[config.mk]
export PLATFORM = ihp-sg13g2
export DESIGN_NAME = v_slot_sequencer
export DESIGN_NICKNAME = d
export VERILOG_FILES = /design/src/rtl/v_slot_sequencer_pkg.sv /design/src/rtl/v_slot_be_gen.sv /design/src/rtl/v_slot_sequencer.sv
export SDC_FILE = /design/constraint.sdc
export NUM_CORES = 1
export LEC_CHECK = 0
export BUFFER_PORTS_ARGS = -buffer_cell sg13g2_buf_2
export CORE_MARGIN = 17
export CORE_UTILIZATION = 60
export CTS_CLUSTER_DIAMETER = 200
export DETAILED_ROUTE_END_ITERATION = 8
export HOLD_SLACK_MARGIN = 0.05
export PLACE_DENSITY_LB_ADDON = 0.2
export SLEW_MARGIN = 30
export SYNTH_ARGS = -nofsm -noshare
export SYNTH_HDL_FRONTEND = slang
export SYNTH_SLANG_ARGS = --single-unit
[constraint.sdc]
create_clock -name clk -period 3.3 [get_ports clk]
set_input_delay 0.495 -clock clk [delete_from_list [all_inputs] [get_ports clk]]
set_output_delay 0.495 -clock clk [all_outputs]
set_load 0.03 [all_outputs]
[src/rtl/v_slot_sequencer_pkg.sv]
// rtl/v_slot_sequencer_pkg.sv - shared types for the vector slot sequencer
//
// Purpose: sequencing modes, FSM states and the latched configuration flags
// used by v_slot_sequencer.
// Ports: none (package).
package v_slot_sequencer_pkg;

  typedef enum logic [1:0] {
    MODE_NORMAL  = 2'd0,
    MODE_WIDEN   = 2'd1,
    MODE_NARROW  = 2'd2,
    MODE_ILLEGAL = 2'd3
  } seq_mode_e;

  typedef enum logic [1:0] {
    ST_IDLE = 2'd0,
    ST_RUN  = 2'd1,
    ST_FIN  = 2'd2
  } seq_state_e;

  // Width-independent part of the latched configuration.
  typedef struct packed {
    seq_mode_e mode;
    logic      reduce;
    logic      err;
  } seq_cfg_t;

  // WIDEN and NARROW both scale addresses by 2^F and need a legal F.
  function automatic logic mode_uses_flog(input logic [1:0] mode);
    return (mode == MODE_WIDEN) || (mode == MODE_NARROW);
  endfunction

endpackage

[src/rtl/v_slot_be_gen.sv]
// rtl/v_slot_be_gen.sv - in-range flag and byte enables for one element beat
//
// Purpose: combinational byte-enable selection for the element at idx.
// Ports:
//   idx, start_idx, end_idx  element index and inclusive active range
//   head_be, tail_be         enables for the first / last active element
//   in_range                 idx lies within [start_idx, end_idx]
//   be                       enables for this beat (0 outside the range)
module v_slot_be_gen #(
  parameter int ADDR_WIDTH = 16,
  parameter int BE_W       = 16
) (
  input  logic [ADDR_WIDTH-1:0] idx,
  input  logic [ADDR_WIDTH-1:0] start_idx,
  input  logic [ADDR_WIDTH-1:0] end_idx,
  input  logic [BE_W-1:0]       head_be,
  input  logic [BE_W-1:0]       tail_be,
  output logic                  in_range,
  output logic [BE_W-1:0]       be
);

  always_comb begin
    in_range = (idx >= start_idx) && (idx <= end_idx);
    be       = '0;
    if (in_range) begin
      // A single-element range is both head and tail at once.
      if (start_idx == end_idx)  be = head_be & tail_be;
      else if (idx == start_idx) be = head_be;
      else if (idx == end_idx)   be = tail_be;
      else                       be = '1;
    end
  end

endmodule

[src/rtl/v_slot_sequencer.sv]
// rtl/v_slot_sequencer.sv - per-slot element sequencer for the vector unit
//
// Purpose: walks [cfg_start, cfg_end] in BANK_COUNT-aligned blocks, one beat per
// out_valid/out_ready handshake, producing element index, writeback address,
// byte enables and bank source rows; supports widen, narrow, reduction, abort.
// Ports:
//   clk, rst                       clock, asynchronous active-high reset
//   cfg_valid/cfg_ready            start request / accepted only in IDLE
//   cfg_mode, cfg_flog, cfg_reduce mode, log2 factor, reduction flag
//   cfg_start, cfg_end             inclusive element range
//   cfg_vs1, cfg_vs2, cfg_vd       initial source rows and writeback address
//   cfg_head_be, cfg_tail_be       first / last element byte enables
//   abort                          flush the running sequence
//   out_valid/out_ready            beat handshake
//   out_idx, out_turn, out_in_range, out_first, out_wb_addr, out_wb_be,
//   out_vs1, out_vs2               beat contents (zero when no beat)
//   busy, done, cfg_err            running, completion pulse, illegal cfg pulse
module v_slot_sequencer
  import v_slot_sequencer_pkg::*;
#(
  parameter int ADDR_WIDTH      = 16,
  parameter int BANK_ADDR_WIDTH = 12,
  parameter int DATA_WIDTH      = 128,
  parameter int BANK_COUNT      = 4,
  parameter int MAX_FLOG        = 2,
  localparam int BE_W           = DATA_WIDTH / 8,
  localparam int FLOG_W         = $clog2(MAX_FLOG + 1)
) (
  input  logic                       clk,
  input  logic                       rst,
  input  logic                       cfg_valid,
  output logic                       cfg_ready,
  input  logic [1:0]                 cfg_mode,
  input  logic [FLOG_W-1:0]          cfg_flog,
  input  logic                       cfg_reduce,
  input  logic [ADDR_WIDTH-1:0]      cfg_start,
  input  logic [ADDR_WIDTH-1:0]      cfg_end,
  input  logic [BANK_ADDR_WIDTH-1:0] cfg_vs1,
  input  logic [BANK_ADDR_WIDTH-1:0] cfg_vs2,
  input  logic [ADDR_WIDTH-1:0]      cfg_vd,
  input  logic [BE_W-1:0]            cfg_head_be,
  input  logic [BE_W-1:0]            cfg_tail_be,
  input  logic                       abort,
  output logic                       out_valid,
  input  logic                       out_ready,
  output logic [ADDR_WIDTH-1:0]      out_idx,
  output logic [MAX_FLOG-1:0]        out_turn,
  output logic                       out_in_range,
  output logic                       out_first,
  output logic [ADDR_WIDTH-1:0]      out_wb_addr,
  output logic [BE_W-1:0]            out_wb_be,
  output logic [BANK_ADDR_WIDTH-1:0] out_vs1,
  output logic [BANK_ADDR_WIDTH-1:0] out_vs2,
  output logic                       busy,
  output logic                       done,
  output logic                       cfg_err
);

  localparam int ALIGN = $clog2(BANK_COUNT);
  localparam logic [ADDR_WIDTH-1:0] BLK_MASK = ADDR_WIDTH'(BANK_COUNT - 1);
  localparam logic [ADDR_WIDTH-1:0] BLK_STEP = ADDR_WIDTH'(BANK_COUNT);

  seq_state_e                 state_q, state_d;
  seq_cfg_t                   cfg_q;
  logic [FLOG_W-1:0]          flog_q;
  logic [ADDR_WIDTH-1:0]      start_q, end_q, base_q, vd_q;
  logic [BANK_ADDR_WIDTH-1:0] vs1_q, vs2_q;
  logic [BE_W-1:0]            head_q, tail_q;
  logic [ADDR_WIDTH-1:0]      k_q;
  logic [MAX_FLOG-1:0]        turn_q;

  logic                       cfg_illegal, accept, run, advance;
  logic                       last_turn, turn_end, last_beat, in_range;
  logic [ADDR_WIDTH-1:0]      idx, wb_addr;
  logic [MAX_FLOG-1:0]        turn_max;
  logic [BE_W-1:0]            be;

  assign cfg_illegal = (cfg_mode == MODE_ILLEGAL)
                     || (mode_uses_flog(cfg_mode)
                         && ((cfg_flog == '0) || (cfg_flog > FLOG_W'(MAX_FLOG))))
                     || (cfg_end < cfg_start);

  assign accept   = (state_q == ST_IDLE) && cfg_valid;
  assign run      = (state_q == ST_RUN);
  assign advance  = run && out_ready && !abort;
  assign idx      = base_q + k_q;
  assign turn_max = MAX_FLOG'((1 << flog_q) - 1);

  // A widen turn ends at the last bank of the block or at the range end;
  // only the final turn of the final block ends the sequence.
  assign turn_end  = (idx == end_q) || (k_q[ALIGN-1:0] == '1);
  assign last_turn = (cfg_q.mode != MODE_WIDEN) || (turn_q == turn_max);
  assign last_beat = (idx == end_q) && last_turn;

  always_ff @(posedge clk or posedge rst) begin
    if (rst) state_q <= ST_IDLE;
    else     state_q <= state_d;
  end

  always_comb begin
    state_d   = state_q;
    cfg_ready = 1'b0;
    out_valid = 1'b0;
    busy      = 1'b0;
    done      = 1'b0;
    cfg_err   = 1'b0;
    case (state_q)
      ST_IDLE: begin
        cfg_ready = 1'b1;
        if (cfg_valid) state_d = cfg_illegal ? ST_FIN : ST_RUN;
      end
      ST_RUN: begin
        out_valid = 1'b1;
        busy      = 1'b1;
        // Abort beats a simultaneous final handshake: no done.
        if (abort)                       state_d = ST_IDLE;
        else if (out_ready && last_beat) state_d = ST_FIN;
      end
      ST_FIN: begin
        done    = 1'b1;
        cfg_err = cfg_q.err;
        state_d = ST_IDLE;
      end
      default: state_d = ST_IDLE;
    endcase
  end

  always_ff @(posedge clk or posedge rst) begin
    if (rst) begin
      cfg_q   <= '{mode: MODE_NORMAL, reduce: 1'b0, err: 1'b0};
      flog_q  <= '0;
      start_q <= '0;
      end_q   <= '0;
      base_q  <= '0;
      vd_q    <= '0;
      vs1_q   <= '0;
      vs2_q   <= '0;
      head_q  <= '0;
      tail_q  <= '0;
      k_q     <= '0;
      turn_q  <= '0;
    end else if (accept) begin
      cfg_q   <= '{mode: seq_mode_e'(cfg_mode), reduce: cfg_reduce, err: cfg_illegal};
      flog_q  <= cfg_flog;
      start_q <= cfg_start;
      end_q   <= cfg_end;
      base_q  <= cfg_start & ~BLK_MASK;
      vd_q    <= cfg_vd;
      vs1_q   <= cfg_vs1;
      vs2_q   <= cfg_vs2;
      head_q  <= cfg_head_be;
      tail_q  <= cfg_tail_be;
      k_q     <= '0;
      turn_q  <= '0;
    end else if (advance) begin
      if ((cfg_q.mode == MODE_WIDEN) && turn_end) begin
        if (turn_q == turn_max) begin
          turn_q <= '0;
          k_q    <= (k_q & ~BLK_MASK) + BLK_STEP;
        end else begin
          turn_q <= turn_q + MAX_FLOG'(1);
          k_q    <= k_q & ~BLK_MASK;
        end
      end else begin
        k_q <= k_q + ADDR_WIDTH'(1);
      end
    end
  end

  // Widen: vd + (blk*BANK_COUNT + j)*W + t, and blk*BANK_COUNT + j is k.
  always_comb begin
    case (cfg_q.mode)
      MODE_WIDEN:  wb_addr = vd_q + (k_q << flog_q) + ADDR_WIDTH'(turn_q);
      MODE_NARROW: wb_addr = vd_q + (k_q >> flog_q);
      default:     wb_addr = vd_q + k_q;
    endcase
    if (cfg_q.reduce) wb_addr = vd_q;
  end

  v_slot_be_gen #(
    .ADDR_WIDTH (ADDR_WIDTH),
    .BE_W       (BE_W)
  ) u_be_gen (
    .idx       (idx),
    .start_idx (start_q),
    .end_idx   (end_q),
    .head_be   (head_q),
    .tail_be   (tail_q),
    .in_range  (in_range),
    .be        (be)
  );

  assign out_idx      = run ? idx : '0;
  assign out_turn     = run ? turn_q : '0;
  assign out_in_range = run && in_range;
  assign out_first    = run && (idx == start_q) && (turn_q == '0);
  assign out_wb_addr  = run ? wb_addr : '0;
  assign out_wb_be    = run ? be : '0;
  assign out_vs1      = run ? vs1_q + BANK_ADDR_WIDTH'(k_q >> ALIGN) : '0;
  assign out_vs2      = run ? vs2_q + BANK_ADDR_WIDTH'(k_q >> ALIGN) : '0;

endmodule
==> results of run 1 <==
[worst max-delay path by stage]
stage,startpoint,depth (start not counted),end
3_3_place_gp,flog_q[0],16,out_wb_addr[14]
5_1_grt,flog_q[0],21,out_wb_addr[14]
6_report,flog_q[0],20,out_wb_addr[13]
4_1_cts,flog_q[0],16,out_wb_addr[14]
3_5_place_dp,flog_q[0],17,out_wb_addr[14]
2_1_floorplan,k_q[2],24,out_wb_be[10]
[routing by layer]
metal	vias up	share of wire
Metal5	-	0.00041
Metal3	500	0.42
Metal1	6117	-
Metal4	4	0.062
Metal2	5667	0.52
[power by group through the flow]
stage,clock [mW],sequential (mW),combinational [mW]
6_report,2.03,2.86,2.44
3_3_place_gp,0,2.85,2.16
2_1_floorplan,0,2.70,1.91
4_1_cts,2.04,2.86,2.31
5_1_grt,2.12,2.90,2.64
3_5_place_dp,0,2.86,2.20
[logic make-up (layout without fill, tap and decap cells)]
logic type      after synthesis  count (layout)
compound gates              345             345
xor+xnor                    154             154
buf+inv                     268             589
flops                       130             130
mux                         116             116
simple gates                590             590
[worst max-delay path: stages, from the launching register on]
cell      delay [ps]
dfrbpq_2         220
mux2_1           190
mux2_1           150
xor2_1           110
buf_1            100
a22oi_1           70
buf_2            110
a21o_1           120
a221oi_1         190
buf_2            130
a221oi_1          90
or4_1            220
a221oi_1         140
a221oi_1          70
buf_2            130
mux2_1           140
o21ai_1           70
xnor2_1          120
a221oi_1         140
nor2_1            60
buf_2            120
[flip-flops by register name, indices dropped and copies added, names as in the netlist]
name	count
end_q	16
head_q	16
k_q	16
start_q	16
tail_q	16
vd_q	16
vs1_q	12
vs2_q	12
cfg_q	4
flog_q	2
state_q	2
turn_q	2
[placed cells by master, fill, tap and decap left out, types with 36 or more instances in the layout]
| cell type | synthesis | final |
|---|---|---|
| dfrbpq_1 | 130 | 122 |
| xor2_1 | 42 | 42 |
| a21oi_1 | 90 | 75 |
| o21ai_1 | 161 | 161 |
| inv_1 | 59 | 60 |
| nand2b_1 | 62 | 60 |
| buf_1 | 152 | 232 |
| buf_2 | 36 | 204 |
| xnor2_1 | 112 | 112 |
| nand2_1 | 112 | 106 |
| buf_8 | 9 | 63 |
| mux2_1 | 104 | 104 |
| nand3_1 | 40 | 40 |
| and2_1 | 41 | 39 |
| a22oi_1 | 36 | 36 |
| nor2_1 | 172 | 147 |
[synthesized netlist by cell type, types with 5 or more instances]
master      n
a21o_1     30
a21oi_1    90
a221oi_1   25
a22oi_1    36
and2_1     41
and3_1     14
buf_1     152
buf_2      36
buf_4      10
buf_8       9
dfrbpq_1  130
inv_1      59
mux2_1    104
mux4_1     11
nand2_1   112
nand2b_1   62
nand3_1    40
nand3b_1   13
nand4_1    19
nor2_1    172
nor2b_1    21
nor3_1     29
nor4_1     11
o21ai_1   161
or2_1      30
or3_1      10
or4_1       5
xnor2_1   112
xor2_1     42
[timing repair]
action,4_1_cts,5_1_grt
pin swaps,78,74
setup buffers,87,50
setup endpoints to repair,28,35
hold buffers,0,0
resized for setup,87,92
[area by class of cell]
| cell class | count | area, sq um | share of cell area |
|---|---|---|---|
| inverter | 61 | 341 | 0.0131 |
| timing repair buffer | 477 | 4460 | 0.171 |
| multi-input combinational | 1205 | 13400 | 0.514 |
| sequential | 130 | 6380 | 0.244 |
| clock inverter | 2 | 10.9 | 0.000417 |
| clock buffer | 49 | 1500 | 0.0576 |
[metrics by stage]
step	cell area, sq um	setup TNS (ps)	setup slack, ps	power (mW)
after floorplan	21600	0	132	4.61
after global placement	22700	0	129	5.01
after detailed placement	22700	0	47.7	5.07
after CTS	25300	-1700	-126	7.20
after global routing	26100	-10210	-417	7.66
final	26100	-4060	-258	7.33
==> metrics.yaml, run 1 <==
logic_synthesis:
  syn-num-nets: 1717
  synthMuxAreaShare: 0.108
  synth_xor_area_frac: 0.103
  synth-main-ff-cell: "dfrbpq_1"
  synthDistinctLibCells: 38
  synth_top_cell_area_share: 0.295
  yosysSeqAreaShare: 0.295
  synth_cells: 1603
  synth_comb_area_leader: "simple AND/OR/NAND/NOR gates"
  synth_area_per_cell_sq_um: 13.5
  yosysTopAreaCell: "dfrbpq_1"
  ys_ff_latch: 130
  synthTopCellsByArea: "dfrbpq_1 (29%), mux2_1 (8.7%), xnor2_1 (7.5%)"
  synth_area_sq_um: 21600
  yosys_warnings: 1
  yosys.area_share.simple: 0.236
  synth_compound_area_frac: 0.160
route:
  wire_per_inst_um: 26.6
  metal3WireLength_um: 21400
  avgViaCountPerCell: 6.39
  wl_metal2_um: 26500
  drtPass1Iterations: 5
  ant_nets: 0
  remaining_drc_errors: 0
  wl_metal4_um: 3170
  finalWirelength_um: 51100
  drtIter0Drc: 1005
  num_vias: 12300
sta:
  drv_fanout: 1
  worst_slack_ps: -258
  slew_headroom: 0.833
  hold_ws_ps: 290
  setup_viol: 29
  finalCritPeriodShare: 1.08
  max_freq_ghz: 0.281
  tightest_slew_ps: 418
  skew_ps: 16.3
  rsz0062_at_grt: "yes"
  post-route-min-period_ps: 3560
  hold_viol: 0
  drv_slew: 0
finish:
  fillers: 1607
  fin_util: 0.746
  nets: 2038
  stdcell_count: 1924
  drive_above_1_share: 0.200
  area_growth_pct: 20.9
  diodes: 0
cts:
  cts_tree: "built"
  clk_pin_slew_worst_paths_ps: 20
  clockRootBuffer: "buf_8"
  cts_made_buffers: 49
  cts.sinks: 130
  clock_path_buffers: 3
  clk_latency_ps: 370
  htree_num_levels: 5
setup_path:
  path_class: "reg -> out"
  cp.required_ps: 2800
  reg2reg_depth: 17
  r2r_start: "k_q[2]"
  r2r_end: "k_q[4]"
  cp-start-kind: "flip-flop"
  r2r_slack_ps: 370
  crit_fanout: 6
  critPathArrivalTime_ps: 3060
  endpoint_kind: "output pin"
global_routing:
  use_metal2: 0.330
  antenna_found_initial: 0
  top_usage_layer: "Metal2"
  grt_max_degree: 17
  grt_overflow_total: 0
  grtUsagemetal4: 0.00365
  grt_first_pass_wirelength_um: 77300
  grt_use_total: 0.128
  grt.metal3_usage: 0.195
  grt_pass1_vias: 11800
floorplanning:
  dieArea_sq_um: 50100
  core_sq_um: 35000
  die_x_um: 224
  pin_count: 195
  taps: 0
  rows: 49
  fp.dieH_um: 224
  start_util: 0.617
status:
  status: "complete, but fails checks"
  failed_checks: "fanout limit, setup timing"
placed_design:
  dp_hpwl_um: 38300
  portBuffers: 194
  dp_cells: 1745
  gp_congestion: 0.525
power_and_ir_drop:
  peakVddDrop_mv: 6.31
  seqPwrFrac: 0.390
  swShare: 0.292
  powerDensity_nw_per_um2: 281
  clkPwrFrac: 0.277
  p_comb_frac: 0.332
  p_leak_nw: 750
  internal_power_mw: 5.19
  p_sw_mw: 2.14
min_path:
  min_to: "vs2_q[4]"
  min_path_cells: 3
  min_from: "cfg_vs2[4]"
  worstHoldPathType: "in -> reg"
job:
  cap_violations: 0
No activity file was read; power rests on OpenSTA's default activity.
==> run 2, diff against run 1 <==
--- a/config.mk
+++ b/config.mk
@@ -5,7 +5,7 @@
 export SDC_FILE = /design/constraint.sdc
 export NUM_CORES = 1
 export LEC_CHECK = 0
-export BUFFER_PORTS_ARGS = -buffer_cell sg13g2_buf_2
+export BUFFER_PORTS_ARGS = -buffer_cell sg13g2_buf_4
 export CORE_MARGIN = 17
 export CORE_UTILIZATION = 60
 export CTS_CLUSTER_DIAMETER = 200
==> run 2 against run 1 <==
The flow still finishes with violations (fanout limit, setup timing). Register-to-register slack lost 40 ps. Global-route usage grew 0.13 points. Cell count shrank 0.73%. Sequential power is essentially flat. Clock power is essentially flat. Clock skew shrank 7.3 ps. Via count shrank 0.32%. Critical path depth shrank 2. Die area is the same. Sequential share of layout area shrank 0.74 points. Cell area grew 3.1%. Total power grew 1.3%.
==> metrics.yaml, run 2 (synthesis results as in run 1) <==
global_routing:
  grt_max_degree: 17  # unchanged
  antenna_found_initial: 0  # unchanged
  grt_use_total: 0.129  # was 0.128
  grt_pass1_vias: 11700  # was 11800
  grt_first_pass_wirelength_um: 77900  # was 77300 um
  grt_overflow_total: 0  # unchanged
setup_path:
  r2r_slack_ps: 330  # was 370 ps
  critPathArrivalTime_ps: 3080  # was 3060 ps
  endpoint_kind: "output pin"  # unchanged
  crit_fanout: 5  # was 6
  path_buf_inv: 3  # was 5
  r2r_end: "k_q[9]"  # was k_q[4]
  cp.required_ps: 2800  # about the same
  reg2reg_depth: 21  # was 17
  cp_slowest_stage_delay_ps: 210  # was 220 ps
  cp-start-kind: "flip-flop"  # unchanged
  path_class: "reg -> out"  # unchanged
  r2r_start: "k_q[2]"  # unchanged
  cp_common_cell: "a221oi_1"  # unchanged
  slowest_stage: "a221oi_1"  # was dfrbpq_2
  crit_family: "compound AO/OA/AOI/OAI gates"  # unchanged
  path_cells: "mux2_1 > buf_1 > mux2_1 > nand4_1 > a22oi_1 > a21oi_2 > a21o_1 > a221oi_1 > or4_1 > a221oi_1 > a221oi_1 > buf_1 > a21oi_2 > a221oi_1 > xnor2_1 > a221oi_1 > nor2_1 > buf_4"  # was mux2_1 > mux2_1 > xor2_1 > buf_1 > a22oi_1 > buf_2 > a21o_1 > a221oi_1 > buf_2 > a221oi_1 > or4_1 > a221oi_1 > a221oi_1 > buf_2 > mux2_1 > o21ai_1 > xnor2_1 > a221oi_1 > nor2_1 > buf_2
sta:
  slew_headroom: 0.862  # was 0.833
  finalCritPeriodShare: 1.08  # about the same
  tightest_slew_ps: 346  # was 418 ps
  post-route-min-period_ps: 3570  # was 3560 ps
  fin_tns_setup_ps: -5470  # was -4060 ps
  max_freq_ghz: 0.280  # was 0.281 GHz
  rsz0062_at_grt: "yes"  # unchanged
  hold_ws_ps: 289  # was 290 ps
  skew_ps: 9.00  # was 16.3 ps
  drv_fanout: 1  # unchanged
  setup_viol: 28  # was 29
  worst_slack_ps: -271  # was -258 ps
  hold_viol: 0  # unchanged
  drv_slew: 0  # unchanged
cts:
  cts_hold_repair.buffers: 0  # unchanged
  cts.sinks: 130  # unchanged
  htree_num_levels: 5  # unchanged
  cts_made_buffers: 49  # unchanged
  clk_latency_ps: 370  # about the same
  clock_path_buffers: 3  # unchanged
  clk_pin_slew_worst_paths_ps: 30  # was 20 ps
  cts_tree: "built"  # unchanged
  clockRootBuffer: "buf_8"  # unchanged
route:
  finalWirelength_um: 51400  # was 51100 um
  num_vias: 12200  # was 12300
  drtPass1Iterations: 6  # was 5
  ant_nets: 0  # unchanged
  remaining_drc_errors: 0  # unchanged
  wire_per_inst_um: 26.9  # was 26.6 um
  avgViaCountPerCell: 6.41  # was 6.39
  drtIter0Drc: 951  # was 1005
placed_design:
  placed_cell_area_sq_um: 23800  # was 22700 sq um
  dp_hpwl_um: 38500  # was 38300 um
  dp_cells: 1751  # was 1745
  dp_slack_ps: -31.8  # was 47.7 ps
  gp_congestion: 0.528  # was 0.525
  portBuffers: 194  # unchanged
finish:
  multiInputGateArea_sq_um: 13400  # about the same
  diodes: 0  # unchanged
  ff_latch_area_sq_um: 6380  # unchanged
  final_common_cell: "buf_1"  # unchanged
  stdcell_count: 1910  # was 1924
  drive_above_1_share: 0.199  # was 0.200
  finalInstanceArea_sq_um: 26900  # was 26100 sq um
  final_cell_mix: "buf_1 (222), buf_4 (180), o21ai_1 (161)"  # was buf_1 (232), buf_2 (204), o21ai_1 (161)
  area_growth_pct: 24.7  # was 20.9%
  nets: 2024  # was 2038
  fin_util: 0.769  # was 0.746
  fillers: 1483  # was 1607
floorplanning:
  taps: 0  # unchanged
  pin_count: 195  # unchanged
  dieArea_sq_um: 50100  # unchanged
  start_util: 0.617  # unchanged
  die_x_um: 224  # unchanged
  fp.dieH_um: 224  # unchanged
  rows: 49  # unchanged
  core_sq_um: 35000  # unchanged
power_and_ir_drop:
  power_mw: 7.42  # was 7.33 mW
  peakVddDrop_mv: 4.45  # was 6.31 mV
  powerDensity_nw_per_um2: 276  # was 281 nW/um^2
  p_leak_nw: 740  # was 750 nW
min_path:
  worstHoldPathType: "in -> reg"  # unchanged
  min_to: "end_q[12]"  # was vs2_q[4]
  min_from: "cfg_end[12]"  # was cfg_vs2[4]
  min_path_cells: 3  # unchanged
job:
  cap_violations: 0  # unchanged
status:
  status: "complete, but fails checks"  # unchanged
  failed_checks: "fanout limit, setup timing"  # unchanged
[run 2: how the worst max path moves through the flow]
stage / start / to / slack (ps) / depth (start not counted)
after floorplan: k_q[2] / out_wb_be[10] / 130 / 24
after global placement: k_q[3] / out_wb_addr[15] / 70 / 18
after detailed placement: k_q[2] / out_wb_be[8] / -30 / 18
after CTS: k_q[3] / out_wb_be[3] / -170 / 19
after global routing: flog_q[0] / out_wb_addr[13] / -470 / 18
final: flog_q[0] / out_wb_addr[14] / -270 / 18
[run 2: cell type report]
type,instances,area share
inverter,61,0.0127
sequential,130,0.237
multi-input combinational,1205,0.499
clock buffer,49,0.0558
timing repair buffer,463,0.195
clock inverter,2,0.000404
[run 2: worst register-to-register path: cells and delay by family (launching register included)]
family | cells | stage delay, ps
compound gates | 9 | 1000
simple gates | 6 | 860
buf+inv | 6 | 770
flops | 1 | 200
[run 2: routing by layer]
layer   routed length, um  global-route usage  vias up
Metal1                  -                   -     6103
Metal2              26700               0.338     5608
Metal3              21300               0.193      538
Metal4               3480             0.00418        0
Metal5                  0                   0        -
[run 2: timing repair]
item                                    4_1_cts  5_1_grt
pin swaps                                    81       68
setup buffers                                67       47
endpoints found under the setup margin       30       33
resized for setup                            91       60
[run 2: report_power, final]
part           switching, mW  internal, mW
combinational           1.30          1.22
clock                  0.607          1.44
sequential             0.259          2.60
